`src/rtl/address_generator_2d.sv`:
```
// address_generator_2d
//   Raster-scan address generator over a rectangular window of a linear
//   memory. A start pulse latches base/cols/rows/stride (and the continuous
//   flag); each enable-accepted address advances the scan along the row and
//   then jumps to the next row start (row_base + stride). Single-shot scans end
//   with a one-cycle done pulse; continuous scans wrap to base with no gap.
//
// Ports
//   clock, reset          rising-edge clock, async active-high reset
//   start, stop           begin a scan (IDLE only) / abort to IDLE (priority)
//   enable                consumer accepts the current address
//   continuous            latched at start: wrap forever instead of finishing
//   cfg_base/cols/rows/stride  window description, latched at start
//   address, valid        current address and its qualifier
//   last_col, last_row    current element ends a row / lies in the last row
//   busy, done            not IDLE / single-shot completion pulse
module address_generator_2d #(
    parameter int             AW         = 16,
    parameter int             DW         = 10,
    parameter logic [AW-1:0]  RESET_ADDR = '0
) (
    input  logic          clock,
    input  logic          reset,
    input  logic          start,
    input  logic          stop,
    input  logic          enable,
    input  logic          continuous,
    input  logic [AW-1:0] cfg_base,
    input  logic [DW-1:0] cfg_cols,
    input  logic [DW-1:0] cfg_rows,
    input  logic [AW-1:0] cfg_stride,
    output logic [AW-1:0] address,
    output logic          valid,
    output logic          last_col,
    output logic          last_row,
    output logic          busy,
    output logic          done
);

    typedef enum logic [1:0] {S_IDLE, S_RUN, S_DONE} state_t;

    localparam logic [DW-1:0] ONE = DW'(1);

    state_t        state_q, state_d;
    logic [AW-1:0] addr_q, addr_d;
    logic [AW-1:0] row_base_q, row_base_d;
    logic [AW-1:0] base_q, base_d;
    logic [AW-1:0] stride_q, stride_d;
    logic [DW-1:0] col_q, col_d;
    logic [DW-1:0] row_q, row_d;
    logic [DW-1:0] cols_q, cols_d;
    logic [DW-1:0] rows_q, rows_d;
    logic          cont_q, cont_d;

    logic col_end, row_end;

    // cols_q/rows_q are never zero while in RUN, so the -1 cannot underflow
    // where the decode matters; outside RUN the results are masked by valid.
    assign col_end = (col_q == cols_q - ONE);
    assign row_end = (row_q == rows_q - ONE);

    always_comb begin
        state_d    = state_q;
        addr_d     = addr_q;
        row_base_d = row_base_q;
        base_d     = base_q;
        stride_d   = stride_q;
        col_d      = col_q;
        row_d      = row_q;
        cols_d     = cols_q;
        rows_d     = rows_q;
        cont_d     = cont_q;

        case (state_q)
            S_IDLE: begin
                addr_d = RESET_ADDR;
                // Zero-sized windows are rejected outright.
                if (start && (cfg_cols != '0) && (cfg_rows != '0)) begin
                    state_d    = S_RUN;
                    base_d     = cfg_base;
                    stride_d   = cfg_stride;
                    cols_d     = cfg_cols;
                    rows_d     = cfg_rows;
                    cont_d     = continuous;
                    addr_d     = cfg_base;
                    row_base_d = cfg_base;
                    col_d      = '0;
                    row_d      = '0;
                end
            end
            S_RUN: begin
                if (stop) begin
                    state_d = S_IDLE;
                    addr_d  = RESET_ADDR;
                    col_d   = '0;
                    row_d   = '0;
                end else if (enable) begin
                    if (!col_end) begin
                        col_d  = col_q + ONE;
                        addr_d = addr_q + AW'(1);
                    end else if (!row_end) begin
                        col_d      = '0;
                        row_d      = row_q + ONE;
                        row_base_d = row_base_q + stride_q;
                        addr_d     = row_base_q + stride_q;
                    end else if (cont_q) begin
                        col_d      = '0;
                        row_d      = '0;
                        row_base_d = base_q;
                        addr_d     = base_q;
                    end else begin
                        state_d = S_DONE;
                        addr_d  = RESET_ADDR;
                        col_d   = '0;
                        row_d   = '0;
                    end
                end
            end
            S_DONE: begin
                // Stop here also lands in IDLE; done is already showing.
                state_d = S_IDLE;
                addr_d  = RESET_ADDR;
            end
            default: begin
                state_d = S_IDLE;
                addr_d  = RESET_ADDR;
            end
        endcase
    end

    always_ff @(posedge clock or posedge reset) begin
        if (reset) begin
            state_q    <= S_IDLE;
            addr_q     <= RESET_ADDR;
            row_base_q <= '0;
            base_q     <= '0;
            stride_q   <= '0;
            col_q      <= '0;
            row_q      <= '0;
            cols_q     <= '0;
            rows_q     <= '0;
            cont_q     <= 1'b0;
        end else begin
            state_q    <= state_d;
            addr_q     <= addr_d;
            row_base_q <= row_base_d;
            base_q     <= base_d;
            stride_q   <= stride_d;
            col_q      <= col_d;
            row_q      <= row_d;
            cols_q     <= cols_d;
            rows_q     <= rows_d;
            cont_q     <= cont_d;
        end
    end

    assign address  = addr_q;
    assign valid    = (state_q == S_RUN);
    assign busy     = (state_q != S_IDLE);
    assign done     = (state_q == S_DONE);
    assign last_col = valid & col_end;
    assign last_row = valid & row_end;

endmodule

```
`config.mk`:
```
export PLATFORM = asap7
export DESIGN_NAME = address_generator_2d
export DESIGN_NICKNAME = d
export VERILOG_FILES = /design/src/rtl/address_generator_2d.sv
export SDC_FILE = /design/constraint.sdc
export NUM_CORES = 1
export LEC_CHECK = 0
export ABC_AREA = 1
export ABC_CLOCK_PERIOD_IN_PS = 1210
export BUFFER_PORTS_ARGS = -buffer_cell BUFx2_ASAP7_75t_R
export CAP_MARGIN = 20
export CORE_MARGIN = 2
export CORE_UTILIZATION = 54
export CORNER = TC
export CTS_CLUSTER_DIAMETER = 50
export DETAILED_ROUTE_END_ITERATION = 10
export PLACE_DENSITY = 0.75
export RECOVER_POWER = 50
export SETUP_SLACK_MARGIN = 2.0
export SLEW_MARGIN = 5
export SYNTH_ARGS = -nofsm -noshare
export SYNTH_HDL_FRONTEND = slang
export SYNTH_SLANG_ARGS = --single-unit
```
`constraint.sdc`:
```
# times in ps, capacitances in fF
create_clock -name clock -period 1210 [get_ports clock]
set_clock_uncertainty 15 [all_clocks]
set_input_delay 0 -clock clock [delete_from_list [all_inputs] [get_ports clock]]
set_output_delay 0 -clock clock [all_outputs]
set_load 5 [all_outputs]
```
==> results of run 1 <==
-- where the power goes --
part	switching [mW]	leakage [nW]	total (mW)	internal (mW)
clock	0.0359	2.48	0.0640	0.0282
combinational	0.381	90.8	0.647	0.266
sequential	0.0609	17.9	0.217	0.156
-- metal layers --
| layer | global-route usage, % | vias to the layer above | routed length [um] |
|---|---|---|---|
| M2 | 18.7 | 5612 | 1020 |
| M5 | 1.84 | 0 | 76 |
| M4 | 1.72 | 70 | 198 |
| M7 | 0 | - | 0 |
| M6 | 0 | 0 | 0 |
| M1 | - | 4062 | - |
| M3 | 21.0 | 501 | 1600 |
-- path summary, 6_finish.rpt --
check                           slack, ps  cells after the start                     end             startpoint
worst max-delay path                  607                     10                last_row  rows_q[1]$_DFFE_PP0P_
worst min-delay path                    2                      6   rows_q[7]$_DFFE_PP0P_            cfg_rows[7]
max in group asynchronous            1083                      5  address[6]$_DFFE_PP0P_                  reset
worst max register to register        615                     11    row_q[5]$_DFFE_PP0P_  rows_q[1]$_DFFE_PP0P_
worst min register to register         56                      2    col_q[4]$_DFFE_PP0P_   col_q[4]$_DFFE_PP0P_
min in group asynchronous              14                      5   rows_q[1]$_DFFE_PP0P_                  reset
-- placed cells by master (no fill, tap or decap), drive strengths merged, types with 4 or more instances in the layout --
master and count:
BUF 333, INV 177, NOR2 151, OAI21 128, NAND2 116, DFFASRHQN 107, TIEHI 107, AOI21 73
XOR2 56, AO21 43, AND3 40, NAND3 38, OA21 27, AND2 18, XNOR2 15, NOR3 12
OR2 7, OR4 5, AND4 4, OR3 4
-- area by class of cell --
cell class | count | area share [%]
Clock buffer | 14 | 1.09
Timing Repair Buffer | 319 | 14.4
Inverter | 175 | 4.72
Sequential cell | 107 | 24.9
Multi-Input combinational cell | 744 | 49.9
Tie cell | 107 | 2.87
Tap cell | 114 | 2.04
Clock inverter | 2 | 0.0984
-- worst reg2reg max path: stages (launching register included) --
cell	delay [ps]
DFFASRHQNx1_ASAP7_75t_R	102
NAND2x2_ASAP7_75t_R	45
NOR2x2_ASAP7_75t_R	29
NAND2x2_ASAP7_75t_R	20
XOR2x1_ASAP7_75t_R	17
XOR2x1_ASAP7_75t_R	30
NAND2x1_ASAP7_75t_R	21
NOR2x2_ASAP7_75t_R	45
NAND2x1_ASAP7_75t_R	136
INVx1_ASAP7_75t_R	53
OR4x1_ASAP7_75t_R	48
OAI21x1_ASAP7_75t_R	14
-- cells in the mapped netlist (all sizes together) (27+ instances only) --
cell type / n
AO21: 43
AND3: 40
NAND3: 38
NOR2: 151
XOR2: 56
OAI21: 128
OA21: 27
INV: 175
NAND2: 116
DFFASRHQN: 107
BUF: 47
AOI21: 73
-- metrics by stage --
step           hold WS (ps)  std cells
2_1_floorplan         -4.80       1180
3_3_place_gp           12.2       1331
3_5_place_dp           12.4       1331
4_1_cts             0.00312       1582
5_1_grt               0.329       1582
6_report               1.65       1582
-- flip-flops by register name, indices dropped and copies added (netlist names) --
register	cells
address	16
base_q	16
col_q	10
cols_q	10
cont_q	1
row_base_q	16
row_q	10
rows_q	10
state_q	2
stride_q	16
-- repair_timing --
action                                  in CTS  in global routing
hold endpoints to repair                   135                  0
setup buffers                                0                  0
endpoints found under the setup margin       0                  0
gates resized for setup                      0                  0
hold buffers                               235                  0
-- cell families after synthesis --
logic type | count (synthesis) | synth area share [%]
simple gates | 396 | 29.2
compound gates | 276 | 23.0
buf+inv | 222 | 8.61
flops | 107 | 30.4
xor+xnor | 71 | 8.55
fa+ha+maj | 1 | 0.153
other cells | 1 | 0.0328
==> metrics.json, run 1 <==
{
  "status": {
    "run_status": "completed"
  },
  "final_layout": {
    "multi_input_area_um2": 81.4,
    "layout-drive-gt1-share_pct": 31.7,
    "antenna-diode-count": 0,
    "finish.utilization_pct": 67.6,
    "syn2layout_area_growth_pct": 22.1,
    "fillerInstances": 1273,
    "regArea_um2": 40.6,
    "nets": 1522,
    "final_cell_area_um2": 163
  },
  "timing": {
    "final_number_of_setup_violating_endpoints": 0,
    "unrepaired_setup_endpoints_after_global_routing": "no",
    "max_clock_freq_mhz": 1660,
    "hold_viol": 0,
    "slew_headroom_pct": 9.67,
    "timing.final.crit_share_pct": 49.9,
    "finalWorstSetupSlack_ps": 607,
    "period_minus_slack_ps": 603,
    "worstMarginPinSlew_ps": 289,
    "setup_tns_ps": 0,
    "finalMaxSlewViolations": 0
  },
  "yosys": {
    "synth_area_um2": 133,
    "synth_cell_types": 31,
    "post_synth.cell_area_avg_um2": 0.124,
    "synth_seq_area_share_pct": 30.4,
    "syn-instance-count": 1074,
    "warning_count_from_the_yosys_run": 1,
    "ys_seq_elements": 107,
    "synthFlopType": "DFFASRHQNx1_ASAP7_75t_R",
    "synth_top_area_cell": "DFFASRHQNx1_ASAP7_75t_R",
    "yosys.area.top_type_share_pct": 30.4,
    "asyncSetResetFlopFracSynth_pct": 100,
    "post_synth_main_area_contributors": "DFFASRHQNx1_ASAP7_75t_R 30%, OAI21x1_ASAP7_75t_R 11%, NOR2x1_ASAP7_75t_R 9.7%"
  },
  "worst_setup_path": {
    "timing.setup.critical_path_class": "register to primary output",
    "critical_path_buf_inv_count": 1,
    "crit_path_start_kind": "register",
    "cp_data_arrival_time_ps": 588,
    "worst_setup_path_end_kind": "primary output",
    "crit_required_ps": 1195,
    "worst_path_max_delay_cell": "NAND2x1_ASAP7_75t_R",
    "critPathMaxFanout": 22,
    "worst_path_largest_cell_delay_ps": 133,
    "timing.critical_path.cells": "NAND2x2 > NOR2x2 > NAND2x2 > XOR2x1 > XOR2x1 > NAND2x1 > NOR2x2 > NAND2x1 > NOR2x1 > BUFx2",
    "cp_top_family": "simple AND/OR/NAND/NOR gates"
  },
  "placed_design": {
    "gp_routability_congestion": 0.562,
    "postPlaceCellArea_um2": 144,
    "pre_cts_slack_ps": 626,
    "dp_hpwl_um": 2030,
    "placement.io_buffers": 78
  },
  "floorplanning": {
    "placement_rows": 57,
    "die_area_um2": 389,
    "starting_utilization_of_the_core_area_pct": 55.4,
    "num_io_pins": 79,
    "die_x_um": 19.7,
    "core_um2": 241,
    "die_h_um": 19.7
  },
  "cts": {
    "clock_tree.root_cell": "BUFx4_ASAP7_75t_R",
    "numCtsBuffers": 9,
    "cts.reportedPaths.clkPinSlew_ps": 33,
    "clkLatencyLatePin_ps": 70,
    "cts_tree": "built",
    "clkSinkCount": 107,
    "htree_num_levels": 3,
    "cts-root-to-sink-buffers": 2
  },
  "flow_run": {
    "max-cap-violations": 0
  },
  "pwr": {
    "p_leak_nw": 111,
    "peakVddDrop_v": 0.00297,
    "powerDensity_mw_per_mm2": 5690,
    "totalPowerFinal_mw": 0.928
  },
  "global_routing": {
    "grt_usage_pct": 9.03,
    "grt_start_max_net_pins": 99,
    "grt.overflow.total": 0,
    "grt_first_pass_wirelength_um": 4680,
    "grt_pass1_vias": 9825
  },
  "detailed_routing": {
    "route.vias.total": 10200,
    "initialDrtViolationCount": 224,
    "drt_pre_antenna_iters": 4,
    "wl_um": 2890,
    "post_drt_wl_per_cell_um": 1.83,
    "detail_route.drc_violations": 0,
    "detail_route.vias_per_cell": 6.48,
    "antenna_left": 0
  },
  "min_path": {
    "min_path_type": "input pin to register"
  }
}
(Power assumes the default switching activity.)
==> inputs of run 2 (changes only) <==
Settings changed: ABC_CLOCK_PERIOD_IN_PS 1210 to 590.
Clock period 1210 ps to 590 ps, I/O delays scaled along.
==> metrics.json, run 2 (synthesized netlist as in run 1, its figures left out) <==
{
  "min_path": {
    "min_path_type": "input pin to register"
  },
  "placed_design": {
    "placement.io_buffers": {"value": 78, "change": "unchanged"},
    "dp_hpwl": {"value": 2060, "unit": "um", "change": "+1.1%"},
    "postPlaceCellArea": {"value": 145, "unit": "um^2", "change": "+0.43%"},
    "gp_routability_congestion": {"value": 0.567, "change": "+0.98%"}
  },
  "worst_setup_path": {
    "cp_data_arrival_time": {"value": 575, "unit": "ps", "change": "-13 ps"},
    "crit_required": {"value": 629, "unit": "ps", "change": "-566 ps"},
    "reg2reg_setup_slack": {"value": 54, "unit": "ps", "change": "-560 ps"},
    "crit_path_start_kind": "register",
    "timing.critical_path.cells": "NAND2x2 > NOR2x2 > NAND2x2 > AND2x2 > XOR2x2 > NOR2x2 > NAND2x1 > BUFx3 > NOR2x1 > OAI22x1 > BUFx2 > OAI21x1 > BUFx2",
    "cp_top_family": "simple AND/OR/NAND/NOR gates",
    "timing.setup.critical_path_class": "register to register",
    "worst_setup_path_end_kind": "register",
    "worst_path_max_delay_cell": "DFFASRHQNx1_ASAP7_75t_R",
    "critPathMaxFanout": {"value": 17, "change": "-23%"},
    "critical_path_buf_inv_count": {"value": 3, "change": "+2"},
    "worst_path_largest_cell_delay": {"value": 101, "unit": "ps", "change": "-32 ps"}
  },
  "cts": {
    "cts-root-to-sink-buffers": {"value": 2, "change": "unchanged"},
    "numCtsBuffers": {"value": 9, "change": "unchanged"},
    "htree_num_levels": {"value": 3, "change": "unchanged"},
    "cts.reportedPaths.clkPinSlew": {"value": 30, "unit": "ps", "change": "-3 ps"},
    "clock_tree.root_cell": "BUFx4_ASAP7_75t_R",
    "clkSinkCount": {"value": 107, "change": "unchanged"},
    "cts_resized": {"value": 0, "change": "unchanged"},
    "cts_tree": "built",
    "clkLatencyLatePin": {"value": 70, "unit": "ps", "change": "about the same"}
  },
  "floorplanning": {
    "placement_rows": {"value": 57, "change": "unchanged"},
    "starting_utilization_of_the_core_area": {"value": 55.4, "unit": "%", "change": "unchanged"},
    "die_area": {"value": 389, "unit": "um^2", "change": "unchanged"},
    "die_h": {"value": 19.7, "unit": "um", "change": "unchanged"},
    "num_io_pins": {"value": 79, "change": "unchanged"},
    "die_x": {"value": 19.7, "unit": "um", "change": "unchanged"},
    "core": {"value": 241, "unit": "um^2", "change": "unchanged"}
  },
  "detailed_routing": {
    "route.vias.total": {"value": 10300, "change": "+0.71%"},
    "detail_route.vias_per_cell": {"value": 6.46, "change": "-0.17%"},
    "detail_route.wirelength.m2": {"value": 1010, "unit": "um", "change": "-0.69%"},
    "post_drt_wl_per_cell": {"value": 1.83, "unit": "um", "change": "+0.15%"},
    "detail_route.drc_violations": {"value": 0, "change": "unchanged"},
    "antenna_left": {"value": 0, "change": "unchanged"},
    "wl_m3": {"value": 1650, "unit": "um", "change": "+2.9%"},
    "drt_pre_antenna_iters": {"value": 4, "change": "unchanged"},
    "wl": {"value": 2920, "unit": "um", "change": "+1.0%"},
    "route.m4.wl": {"value": 195, "unit": "um", "change": "-1.5%"},
    "initialDrtViolationCount": {"value": 187, "change": "-17%"}
  },
  "timing": {
    "slew_headroom": {"value": 18.7, "unit": "%", "change": "+9.1 points"},
    "timing.final.crit_share_pct": 90.8,
    "final_number_of_setup_violating_endpoints": {"value": 0, "change": "unchanged"},
    "max_clock_freq_mhz": 1870,
    "unrepaired_setup_endpoints_after_global_routing": "no",
    "hold_viol": {"value": 0, "change": "unchanged"},
    "setup_tns": {"value": 0, "unit": "ps", "change": "unchanged"},
    "finalMaxSlewViolations": {"value": 0, "change": "unchanged"},
    "worst_hold_slack": {"value": 2.45, "unit": "ps", "change": "+0.799 ps"},
    "period_minus_slack_ps": 536,
    "worstMarginPinSlew": {"value": 260, "unit": "ps", "change": "-29.0 ps"}
  },
  "global_routing": {
    "grt_pass1_vias": {"value": 10000, "change": "+1.9%"},
    "grt.overflow.total": {"value": 0, "change": "unchanged"},
    "grt_first_pass_wirelength": {"value": 4820, "unit": "um", "change": "+3.1%"},
    "grt_start_max_net_pins": {"value": 98, "change": "-1.0%"},
    "grt_usage": {"value": 9.31, "unit": "%", "change": "+0.28 points"}
  },
  "final_layout": {
    "antenna-diode-count": {"value": 0, "change": "unchanged"},
    "fillerInstances": {"value": 1284, "change": "+0.86%"},
    "final_cell_area": {"value": 164, "unit": "um^2", "change": "+0.55%"},
    "multi_input_area": {"value": 81.4, "unit": "um^2", "change": "unchanged"},
    "layout_common_cells": "323 x BUFx2_ASAP7_75t_R, 174 x INVx1_ASAP7_75t_R, 148 x NOR2x1_ASAP7_75t_R",
    "regArea": {"value": 40.6, "unit": "um^2", "change": "unchanged"},
    "nets": {"value": 1537, "change": "+0.99%"},
    "layout-drive-gt1-share": {"value": 32.3, "unit": "%", "change": "+0.65 points"},
    "commonest_non_fill_non_tap_cell_in_the_layout": "BUFx2_ASAP7_75t_R",
    "syn2layout_area_growth_pct": 22.8
  },
  "pwr": {
    "powerDensity": {"value": 11600, "unit": "mW/mm^2", "change": "+100%"},
    "totalPowerFinal": {"value": 1.90, "unit": "mW", "change": "+100%"},
    "peakVddDrop": {"value": 0.00645, "unit": "V", "change": "+120%"},
    "p_leak": {"value": 113, "unit": "nW", "change": "+1.2%"}
  },
  "status": {
    "run_status": "completed"
  },
  "flow_run": {
    "max-cap-violations": {"value": 0, "change": "unchanged"}
  }
}
-- run 2: changes by cell type in the layout (fill, tap and decap cells not counted), sizes merged --
| cell | delta |
|---|---|
| INV | +1 |
| BUF | +13 |
-- run 2: worst paths after layout --
path | cells past startpoint | from | to
min in group asynchronous | 7 | reset | stride_q[5]$_DFFE_PP0P_
hold / removal | 7 | cfg_base[14] | row_base_q[14]$_DFFE_PP0P_
hold reg to reg | 2 | col_q[4]$_DFFE_PP0P_ | col_q[4]$_DFFE_PP0P_
max in group asynchronous | 8 | reset | col_q[9]$_DFFE_PP0P_
setup / recovery | 13 | rows_q[1]$_DFFE_PP0P_ | row_base_q[2]$_DFFE_PP0P_
setup reg to reg | 13 | rows_q[1]$_DFFE_PP0P_ | row_base_q[2]$_DFFE_PP0P_
-- run 2: area by class of cell --
class / instances / share of cell area [%]
multi-input cells: 744 / 49.7
tie cells: 107 / 2.86
inverters: 175 / 4.69
repair buffers: 334 / 15.0
clock buffers: 12 / 0.854
well taps: 114 / 2.03
clock inverters: 3 / 0.151
flip-flops and latches: 107 / 24.8
-- run 2: worst min-delay path: stages --
cell	delay [ps]
BUFx2_ASAP7_75t_R	15
BUFx2_ASAP7_75t_R	17
BUFx2_ASAP7_75t_R	17
BUFx2_ASAP7_75t_R	19
AO21x1_ASAP7_75t_R	21
OAI21x1_ASAP7_75t_R	9
OAI21x1_ASAP7_75t_R	8
-- run 2: stage by stage --
step           utilization (%)  setup slack [ps]  instances
4_1_cts                   67.9              56.8       1593
2_1_floorplan                -               173       1180
6_report                  68.0              54.3       1596
3_5_place_dp              60.0              91.9       1338
5_1_grt                   68.0              36.5       1596
3_3_place_gp              60.0              98.0       1338
-- run 2: repair_timing --
item / 4_1_cts / 5_1_grt
endpoints found under the hold margin: 156 / 3
hold buffers: 240 / 3
setup endpoints to repair: 0 / 0
setup buffers: 0 / 0
-- run 2: where the power goes --
part,total (mW),internal [mW],leakage (nW),switching (mW)
Sequential,0.455,0.319,17.9,0.135
Combinational,1.32,0.549,92.6,0.775
Clock,0.120,0.0461,2.04,0.0740
-- run 2: routing by layer --
metal	vias to the layer above	global-route usage, %	share of wire, %
M1	4091	-	-
M2	5695	19.3	35
M3	474	21.8	56
M4	58	1.91	6.7
M5	0	1.69	2.4
M6	0	0	0
M7	-	0	0
